==> src/rtl/gpio_ctrl.sv <==
// Register-mapped GPIO controller: per-bit direction, atomic set/clear/toggle,
// synchronised inputs and per-bit edge interrupts with selectable polarity.
module gpio_ctrl #(
  parameter int WIDTH       = 8,
  parameter int SYNC_STAGES = 2
) (
  input  logic             clk,
  input  logic             rst_n,
  input  logic             we,
  input  logic [3:0]       addr,
  input  logic [WIDTH-1:0] wdata,
  output logic [WIDTH-1:0] rdata,
  input  logic [WIDTH-1:0] gpio_in,
  output logic [WIDTH-1:0] gpio_out,
  output logic [WIDTH-1:0] gpio_oe,
  output logic             irq
);

  localparam logic [3:0] A_OUT      = 4'd0;
  localparam logic [3:0] A_OUT_SET  = 4'd1;
  localparam logic [3:0] A_OUT_CLR  = 4'd2;
  localparam logic [3:0] A_OUT_TGL  = 4'd3;
  localparam logic [3:0] A_DIR      = 4'd4;
  localparam logic [3:0] A_IN       = 4'd5;
  localparam logic [3:0] A_IRQ_EN   = 4'd6;
  localparam logic [3:0] A_IRQ_STAT = 4'd7;
  localparam logic [3:0] A_IRQ_EDGE = 4'd8;

  logic [WIDTH-1:0] out_reg, out_next;
  logic [WIDTH-1:0] dir_reg, dir_next;
  logic [WIDTH-1:0] en_reg, en_next;
  logic [WIDTH-1:0] stat_reg, stat_next;
  logic [WIDTH-1:0] edge_reg, edge_next;
  logic [WIDTH-1:0] in_prev_reg;
  logic [WIDTH-1:0] sync_reg [SYNC_STAGES];
  logic [WIDTH-1:0] in_sync;
  logic [WIDTH-1:0] ev;
  logic [WIDTH-1:0] clr;
  logic             irq_reg, irq_next;

  assign in_sync = sync_reg[SYNC_STAGES-1];

  always_ff @(posedge clk or negedge rst_n) begin
    if (!rst_n) begin
      for (int s = 0; s < SYNC_STAGES; s++) sync_reg[s] <= '0;
      in_prev_reg <= '0;
    end else begin
      sync_reg[0] <= gpio_in;
      for (int s = 1; s < SYNC_STAGES; s++) sync_reg[s] <= sync_reg[s-1];
      in_prev_reg <= in_sync;
    end
  end

  // Polarity is applied at detection time, so a pending edge uses the current IRQ_EDGE.
  genvar gi;
  generate
    for (gi = 0; gi < WIDTH; gi++) begin : g_edge
      assign ev[gi] = edge_reg[gi] ? (~in_sync[gi] & in_prev_reg[gi])
                                   : (in_sync[gi] & ~in_prev_reg[gi]);
    end
  endgenerate

  always_comb begin
    out_next  = out_reg;
    dir_next  = dir_reg;
    en_next   = en_reg;
    edge_next = edge_reg;
    clr       = '0;
    if (we) begin
      case (addr)
        A_OUT:      out_next  = wdata;
        A_OUT_SET:  out_next  = out_reg | wdata;
        A_OUT_CLR:  out_next  = out_reg & ~wdata;
        A_OUT_TGL:  out_next  = out_reg ^ wdata;
        A_DIR:      dir_next  = wdata;
        A_IRQ_EN:   en_next   = wdata;
        A_IRQ_STAT: clr       = wdata;
        A_IRQ_EDGE: edge_next = wdata;
        default:    ;
      endcase
    end
    // A fresh event outranks a simultaneous write-1-to-clear.
    stat_next = (stat_reg & ~clr) | ev;
    irq_next  = |(stat_reg & en_reg);
  end

  always_ff @(posedge clk or negedge rst_n) begin
    if (!rst_n) begin
      out_reg  <= '0;
      dir_reg  <= '0;
      en_reg   <= '0;
      stat_reg <= '0;
      edge_reg <= '0;
      irq_reg  <= 1'b0;
    end else begin
      out_reg  <= out_next;
      dir_reg  <= dir_next;
      en_reg   <= en_next;
      stat_reg <= stat_next;
      edge_reg <= edge_next;
      irq_reg  <= irq_next;
    end
  end

  always_comb begin
    rdata = '0;
    case (addr)
      A_OUT:      rdata = out_reg;
      A_DIR:      rdata = dir_reg;
      A_IN:       rdata = in_sync;
      A_IRQ_EN:   rdata = en_reg;
      A_IRQ_STAT: rdata = stat_reg;
      A_IRQ_EDGE: rdata = edge_reg;
      default:    rdata = '0;
    endcase
  end

  assign gpio_out = out_reg;
  assign gpio_oe  = dir_reg;
  assign irq      = irq_reg;

endmodule

==> config.mk <==
export PLATFORM = ihp-sg13g2
export DESIGN_NAME = gpio_ctrl
export DESIGN_NICKNAME = d
export VERILOG_FILES = /design/src/rtl/gpio_ctrl.sv
export SDC_FILE = /design/constraint.sdc
export NUM_CORES = 1
export LEC_CHECK = 0
export BUFFER_PORTS_ARGS = -buffer_cell sg13g2_buf_2
export CAP_MARGIN = 20
export CORE_MARGIN = 25
export CORE_UTILIZATION = 51
export CTS_CLUSTER_DIAMETER = 40
export DETAILED_ROUTE_END_ITERATION = 6
export PLACE_DENSITY = 0.77
export SETUP_SLACK_MARGIN = 0.4
export SYNTH_ARGS = -nofsm -noshare
export SYNTH_HDL_FRONTEND = slang
export SYNTH_SLANG_ARGS = --single-unit
==> constraint.sdc <==
create_clock -name clk -period 1 [get_ports clk]
set_input_delay 0.2 -clock clk [delete_from_list [all_inputs] [get_ports clk]]
set_output_delay 0.2 -clock clk [all_outputs]
set_load 0.02 [all_outputs]
==> impl_metrics.toml, run 1 <==
[clocking]
clk_path_buf_depth = 2
cts_tree = "done"
insertion_delay_ps = 340
numCtsBuffers = 17
root_buffer = "buf_4"
cts.sink_count = 65
htreeDepth = 4
clk_pin_slew_worst_paths_ps = 30

[worst_setup_path]
r2r_slack_ps = 260
cp.required_ps = 800
crit_fanout = 2
path_delay_family = "flip-flops"
cp_slowest_stage_delay_ps = 190
worstReg2RegStart = "gpio_out[7]"
arrival_ps = 1000
crit_buf_inv = 2
end_kind = "output pin"
worstPathCellList = "inv_1 > o21ai_1 > a22oi_1 > nand3_1 > buf_2"
ff2ff_path_depth = 6
worst_path_max_delay_cell = "dfrbpq_2"
reg2reg_to = "gpio_out[7]"
setup.worst_path.start_class = "flip-flop"
timing.setup.critical_path_class = "reg2out"

[timing]
layout_min_cycle_time_ps = 1204
clock.fmax_ghz = 0.8306
rsz0062_at_grt = "yes"
fin_ws_ps = -204.0
fanout_violations = 1
slew_viol_final = 0
hold_violations = 0
finalSetupViolCount = 8
final.period_utilization_pct = 120.4
worstMarginPinSlew_ps = 199.9
fin_worst_skew_ps = 5.554
slew_headroom_pct = 92.03

[detailed_routing]
via_per_inst = 6.293
final_antenna_net_count = 0
drc_errors = 0
drt_iter0_markers = 189
num_vias = 2895
wl_per_cell_um = 29.80
wirelength_um = 13710
first_pass_iters = 4

[logic_synthesis]
yosys_warnings = 1
syn_inst = 280
seq_area_frac_synth_pct = 57.23
yosysTopAreaCell = "dfrbpq_1"
synth_top_area_share_pct = 57.23
syn_avg_cell_area_um2 = 19.87
syn-num-nets = 303
synthDistinctLibCells = 26
syn_area_mm2 = 0.005565
synth_ff_type = "dfrbpq_1"
yosys-top-cells-area = "dfrbpq_1 (57%), mux2_1 (12%), a22oi_1 (3.7%)"
ys_seq_elements = 65

[floorplanning]
io_pins = 48
coreArea_mm2 = 0.01058
start_util_pct = 52.59
fp.dieArea_mm2 = 0.02386
rows = 27
die_x_um = 154.5
tap_cells = 0
die_y_um = 154.5

[finish]
finalNonFillerCells = 460
drive_above_1_share_pct = 43.70
diodes = 0
register_area_mm2 = 0.003246
nFillCells = 302
area_delta_synth_final_pct = 58.85
final_nets = 470
multi_input_area_mm2 = 0.002292

[global_route]
grt-ovfl-total = 0
track_usage_pct = 7.324
metal2_usage_pct = 19.30
grt_max_degree = 17
grt_busiest_layer = "Metal2"
antenna_found_initial = 0
grtUsagemetal4_pct = 0
grt_pass1_wl_um = 19250
grt_util_metal3_pct = 10.97
grt_pass1_vias = 2753

[placement]
place_inst = 372
io_buffer_count = 47
dp_hpwl_um = 8494
finalWeightedCongestion = 0.4967

[run_status]
violations = "fanout limit, setup timing"
outcome = "complete, but fails checks"

[flow_run]
maxCapViolCount = 0

[pwr]
power_density_mw_per_mm2 = 871.3
irDropWorstVdd_mv = 7.130
leakagePower_nw = 228.4
p_total_mw = 7.702

[min_path]
min_path_type = "in2async"
kinds of logic after synthesis:
group,count (synthesis),share of synthesized area [%]
buf+inv,27,4.957
mux,37,12.07
compound gates,49,8.596
flops,65,57.23
simple gates,102,17.15
worst max path at each step:
stage | startpoint | end | slack (ps) | cells past startpoint
after global placement | addr[3] | rdata[2] | -100 | 7
after detailed placement | addr[3] | rdata[3] | -150 | 7
after floorplan | addr[3] | edge_reg[7] | -10 | 5
after CTS | gpio_oe[5] | rdata[5] | -170 | 4
after global routing | in_sync[2] | rdata[2] | -290 | 5
final | in_sync[2] | rdata[2] | -200 | 5
where the power goes:
group          internal, mW  switching, mW
logic                  1.03          0.562
clock network          1.25          0.791
registers              3.89          0.173
stage by stage:
stage          setup WS (ps)  hold slack (ps)  instance area [µm²]  util [%]  setup TNS [ps]
2_1_floorplan         -14.35            183.6                 5752         -          -114.5
3_3_place_gp          -104.9            183.9                 6456     61.01           -2555
3_5_place_dp          -148.5            184.2                 6456     61.01           -3078
4_1_cts               -167.5            86.86                 8139     76.92           -1215
5_1_grt               -292.5            79.94                 8840     83.54           -1847
6_report              -204.0            102.9                 8840     83.54           -1288
layer usage:
layer,vias up,wire (µm)
Metal1,1404,-
Metal2,1386,7466
Metal3,105,5580
Metal4,0,660
Metal5,-,0
cells in the mapped netlist (8+ instances only):
cell      instances
dfrbpq_1         65
mux2_1           37
nand2_1          25
a21oi_1          19
a22oi_1          19
nor3_1           14
inv_1            12
o21ai_1          11
nor2_1           10
nand2b_1          9
nand3_1           9
nor2b_1           9
and4_1            8
buf_1             8
cell type report:
cell class              count  area share [%]
repair buffers            162           31.06
clock buffers              17           4.433
flip-flops and latches     65           36.72
multi-input cells         188           25.92
inverters                  13          0.9442
clock inverters            15          0.9236
worst register-to-register path: cells and delay by family, from the launching register on:
| kind | cells | stage delay [ps] |
|---|---|---|
| buf+inv | 3 | 200 |
| flops | 1 | 190 |
| simple gates | 2 | 160 |
| compound gates | 1 | 60 |
layout by cell type, fill, tap and decap left out, types with 19 or more instances in the layout:
cell       n
buf_16    19
dfrbpq_2  34
inv_1     25
buf_1     46
nand2_1   23
mux2_1    37
a22oi_1   19
buf_8     57
buf_2     45
dfrbpq_1  31
what timing repair did:
item | in CTS | in global routing
hold endpoints to repair | 8 | 0
resized for setup | 113 | 59
setup buffers | 20 | 28
endpoints found under the setup margin | 66 | 66
pin swaps | 30 | 33
hold buffers | 8 | 0
Note: power is estimated with default switching activity, not from simulation.
==> run 2, diff against run 1 <==
--- a/config.mk
+++ b/config.mk
@@ -8,10 +8,9 @@
 export BUFFER_PORTS_ARGS = -buffer_cell sg13g2_buf_2
 export CAP_MARGIN = 20
 export CORE_MARGIN = 25
-export CORE_UTILIZATION = 51
+export CORE_UTILIZATION = 28
 export CTS_CLUSTER_DIAMETER = 40
 export DETAILED_ROUTE_END_ITERATION = 6
-export PLACE_DENSITY = 0.77
 export SETUP_SLACK_MARGIN = 0.4
 export SYNTH_ARGS = -nofsm -noshare
 export SYNTH_HDL_FRONTEND = slang
==> run 2 against run 1 <==
Against the previous run:
- the run still ends with fanout limit, setup timing unresolved
- clock power up 68%
- fmax up 4.1%
- worst setup slack better by 48 ps
- register-to-register slack worse by 80 ps
- largest cell class unchanged
==> impl_metrics.toml, run 2 (synthesis results as in run 1) <==
[run_status]
outcome = "complete, but fails checks"
violations = "fanout limit, setup timing"

[clocking]
clk_pin_slew_worst_paths_ps = 30
cts.sink_count = 65
clk_path_buf_depth = 2
insertion_delay_ps = 300
cts_tree = "done"
htreeDepth = 4
numCtsBuffers = 17
root_buffer = "buf_8"

[timing]
whs_ps = 147.2
finalSetupViolCount = 8
clock.fmax_ghz = 0.8650
slew_viol_final = 0
fanout_violations = 1
worstMarginPinSlew_ps = 220.4
final.period_utilization_pct = 115.6
rsz0062_at_grt = "yes"
slew_headroom_pct = 91.21
fin_worst_skew_ps = 11.10
hold_violations = 0
layout_min_cycle_time_ps = 1156
fin_ws_ps = -156.1

[global_route]
grtUsagemetal4_pct = 0.1590
grt_util_metal3_pct = 8.401
grt_max_degree = 17
metal2_usage_pct = 12.10
grt_pass1_wl_um = 20370
track_usage_pct = 5.063
grt_pass1_vias = 2861
antenna_found_initial = 0
grt_busiest_layer = "Metal2"
grt-ovfl-total = 0

[worst_setup_path]
crit_buf_inv = 1
crit_fanout = 2
arrival_ps = 960
cp_slowest_stage_delay_ps = 190
setup.worst_path.start_class = "flip-flop"
end_kind = "output pin"
timing.setup.critical_path_class = "reg2out"
cp.required_ps = 800
worstPathCellList = "mux2_1 > a22oi_1 > nand3_1 > buf_2"
path_delay_family = "flip-flops"
worst-path-stages = 4
worst_path_max_delay_cell = "dfrbpq_2"
ff2ff_path_depth = 7

[finish]
drive_above_1_share_pct = 45.08
mostFrequentLayoutCell = "buf_8"
area_delta_synth_final_pct = 64.07
multi_input_area_mm2 = 0.002270
diodes = 0
finalCoreUtilization_pct = 47.87
nFillCells = 1030
final_nets = 467
register_area_mm2 = 0.003246
mostFrequentLayoutCells = "buf_8 (49), buf_2 (46), mux2_1 (37), buf_1 (37), dfrbpq_2 (34)"

[detailed_routing]
num_vias = 2723
drc_errors = 0
wirelength_um = 13500
via_per_inst = 5.958
first_pass_iters = 4
wl_per_cell_um = 29.54
final_antenna_net_count = 0
drt_iter0_markers = 119

[floorplanning]
start_util_pct = 29.18
io_pins = 48
tap_cells = 0
die_y_um = 191.0
die_x_um = 191.0
rows = 36
fp.dieArea_mm2 = 0.03647
coreArea_mm2 = 0.01907

[pwr]
leakagePower_nw = 733.7
p_clk_share_pct = 37.7
internal-power_mw = 7.364
combPwrFrac_pct = 17.4
swShare_pct = 18.74
irDropWorstVdd_mv = 13.78
power.switching_mw = 1.699
seqPwrFrac_pct = 44.9
power_density_mw_per_mm2 = 992.7

[min_path]
holdPathStages = 2
min_path_type = "in2reg"

[flow_run]
maxCapViolCount = 0

[placement]
finalWeightedCongestion = 0.4961
io_buffer_count = 47
dp_hpwl_um = 9435
==> run 2: cell count changes in the layout (fill, tap and decap cells not counted), moves of 2 or more <==
cell and delta:
inv_2 +2, a21oi_2 -3, buf_1 -9, a21oi_1 +3, buf_8 -8, buf_16 +12
==> run 2: worst paths after layout <==
path | startpoint | endpoint | slack, ps
min reg2reg | sync_reg[14] | in_sync[6] | 190
min | wdata[4] | en_reg[4] | 150
max | gpio_oe[3] | rdata[3] | -160
min in group asynchronous | rst_n | gpio_out[3] | 280
max reg2reg | gpio_out[5] | gpio_out[5] | 180
max in group asynchronous | rst_n | stat_reg[3] | 500
==> run 2: what timing repair did <==
action,in CTS,in global routing
cloned,0,0
pin swaps,35,38
gates resized for setup,130,46
hold endpoints to repair,8,0
endpoints found under the setup margin,66,66
hold buffers,8,0
setup buffers,29,22
==> run 2: metrics by stage <==
| step | power (mW) | worst slack (ps) | TNS (ps) | cell area (µm²) | instances |
|---|---|---|---|---|---|
| CTS | 8.921 | -190.5 | -1090 | 8642 | 435 |
| global route | 9.367 | -222.0 | -1489 | 9130 | 457 |
| floorplan | 4.501 | -14.35 | -114.5 | 5752 | 280 |
| detailed placement | 4.861 | -208.3 | -5302 | 6418 | 366 |
| global placement | 4.838 | -203.4 | -4881 | 6418 | 366 |
| finish | 9.064 | -156.1 | -864.4 | 9130 | 457 |
==> run 2: area by class of cell <==
type | count | share of cell area [%]
inverters | 13 | 0.8943
multi-input cells | 188 | 24.86
clock inverters | 15 | 0.8943
repair buffers | 159 | 29.59
clock buffers | 17 | 8.207
flip-flops and latches | 65 | 35.55
==> run 2: power groups by stage <==
| stage | registers (mW) | logic (mW) | clock network [mW] |
|---|---|---|---|
| 5_1_grt | 4.09 | 1.67 | 3.60 |
| 3_3_place_gp | 4.05 | 0.789 | 0 |
| 4_1_cts | 4.07 | 1.39 | 3.47 |
| 6_report | 4.07 | 1.58 | 3.42 |
| 3_5_place_dp | 4.06 | 0.802 | 0 |
| 2_1_floorplan | 4.06 | 0.439 | 0 |
==> run 2: routing by layer <==
metal | wire [µm] | vias up
Metal1 | - | 1398
Metal5 | 0 | -
Metal2 | 7066 | 1251
Metal3 | 6011 | 74
Metal4 | 421 | 0
==> run 3, diff against run 2 <==
==> constraint.sdc (replaced) <==
create_clock -name clk -period 1.12 [get_ports clk]
set_input_delay 0.224 -clock clk [delete_from_list [all_inputs] [get_ports clk]]
set_output_delay 0.224 -clock clk [all_outputs]
set_load 0.02 [all_outputs]
==> run 3 against run 2 <==
Against the previous run:
- the flow still finishes with violations (fanout limit, setup timing)
- via count down 2.0%
- final cell count down 2.4%
- power down 12%
- largest cell class unchanged
- wire length down 3.3%
- clock power down 11%
- sequential cell count unchanged
- largest power group unchanged
- first-iteration DRC count up 20%
- clock-buffer cell count unchanged
- critical endpoint is now rdata[5]
- critical path type unchanged
- utilization down 1.9 points
- hold slack worse by 130 ps
- non-clock buffer count down 11
- cell area down 3.9%
==> impl_metrics.toml, run 3 (synthesis results as in run 1) <==
[detailed_routing]
drc_errors = 0
via_per_inst = 5.984
wirelength_um = 13060
num_vias = 2669
wl_per_cell_um = 29.28
drt_iter0_markers = 143
first_pass_iters = 4
final_antenna_net_count = 0

[global_route]
antenna_found_initial = 0
track_usage_pct = 4.819
grt_pass1_wl_um = 19210
grt_pass1_vias = 2721
grt_max_degree = 17
grt-ovfl-total = 0

[min_path]
min_to = "sync_reg[8]"
min_path_type = "in2reg"
holdPathStages = 1
hp-start = "gpio_in[0]"

[placement]
finalWeightedCongestion = 0.4974
dp_hpwl_um = 9154
pre_cts_ws_ps = -67.46
io_buffer_count = 47
place_inst = 364

[run_status]
violations = "fanout limit, setup timing"
outcome = "complete, but fails checks"

[finish]
multi_input_area_mm2 = 0.002250
mostFrequentLayoutCells = "buf_1 (44), buf_8 (43), buf_2 (41)"
area_delta_synth_final_pct = 57.61
drive_above_1_share_pct = 41.48
register_area_mm2 = 0.003244
final_nets = 456
diodes = 0
nFillCells = 1094
finalNonFillerCells = 446
mostFrequentLayoutCell = "buf_1"

[pwr]
irDropWorstVdd_mv = 14.94
leakagePower_nw = 737.7
power_density_mw_per_mm2 = 909.3

[clocking]
root_buffer = "buf_8"
cts_tree = "done"
numCtsBuffers = 17
cts.sink_count = 65
insertion_delay_ps = 290
clk_path_buf_depth = 2
htreeDepth = 4
clk_pin_slew_worst_paths_ps = 30

[worst_setup_path]
ff2ff_path_depth = 6
worstPathCellList = "mux2_1 > a22oi_1 > nand3_1 > buf_2"
setup.worst_path.start_class = "flip-flop"
timing.setup.critical_path_class = "reg2out"
arrival_ps = 940
cp_slowest_stage_delay_ps = 190
r2r_slack_ps = 360
crit_fanout = 2
setup.worst_path.start = "gpio_oe[5]"
cp.required_ps = 900
worst_path_max_delay_cell = "dfrbpq_2"
worstReg2RegStart = "gpio_out[7]"
end_kind = "output pin"
reg2reg_to = "gpio_out[7]"

[floorplanning]
fp.dieArea_mm2 = 0.03647
die_x_um = 191.0
die_y_um = 191.0
coreArea_mm2 = 0.01907
tap_cells = 0
start_util_pct = 29.18
io_pins = 48
rows = 36

[timing]
finalSetupViolCount = 8
fin_worst_skew_ps = 5.305
fin_ws_ps = -47.96
fanout_violations = 1
slew_viol_final = 0
final.period_utilization_pct = 104.3
whs_ps = 21.48
layout_min_cycle_time_ps = 1168
rsz0062_at_grt = "yes"
slew_headroom_pct = 91.38
worstMarginPinSlew_ps = 216.2
hold_violations = 0
tns_ps = -112.1
clock.fmax_ghz = 0.8562

[flow_run]
maxCapViolCount = 0
-- run 3: cell types whose count changed in the layout (fill, tap and decap cells not counted), moves of 3 or more --
cell and change:
buf_8 -6, buf_16 -3, dlygate4sd3_1 -3, buf_2 -5, buf_1 +7
-- run 3: through the flow --
step                instance area [µm²]  total power, mW  util (%)
floorplan                          5752            4.018         -
global placement                   6407            4.321     33.59
global route                       8771            8.236     45.99
finish                             8771            7.975     45.99
CTS                                8274            7.844     43.38
detailed placement                 6407            4.337     33.59
-- run 3: worst max-delay path by stage --
stage                        endpoint  slack [ps]  cells past startpoint
after floorplan           edge_reg[7]          80                      5
after global placement       rdata[3]         -60                      6
after detailed placement     rdata[0]         -70                      6
after CTS                    rdata[3]         -80                      4
after global routing         rdata[5]        -110                      4
final                        rdata[5]         -50                      4
-- run 3: cell type report --
class	count	area share [%]
clock buffers	17	8.544
flip-flops and latches	65	36.99
repair buffers	148	26.98
inverters	13	0.9102
multi-input cells	188	25.65
clock inverters	15	0.9309
-- run 3: critical path: cells and delay by family, from the launching register on --
kind / cells / cell delay, ps
AO/OA/AOI/OAI: 1 / 90
buffers and inverters: 1 / 130
flip-flops: 1 / 190
multiplexers: 1 / 120
AND/OR/NAND/NOR: 1 / 120
-- run 3: report_power, final --
group	total, mW	switching, mW	internal (mW)
combinational	1.29	0.456	0.830
clock	3.05	0.881	2.17
sequential	3.63	0.158	3.48
total	7.98	1.49	6.48
-- run 3: timing repair --
| action | CTS | global route |
|---|---|---|
| cloned | 0 | 0 |
| endpoints found under the setup margin | 65 | 66 |
| gates resized for setup | 97 | 44 |
| pin swaps | 24 | 34 |
| setup buffers | 31 | 14 |
| endpoints found under the hold margin | 2 | 3 |
| hold buffers | 2 | 3 |
-- run 3: routing by layer --
layer   routed length (µm)  up-vias  share of wire (%)  global-route usage (%)
Metal5                   0        -                  0                       0
Metal4                 605        0                4.6                  0.2079
Metal3                5762       83                 44                   7.954
Metal2                6689     1204                 51                   11.51
Metal1                   -     1382                  -                       -
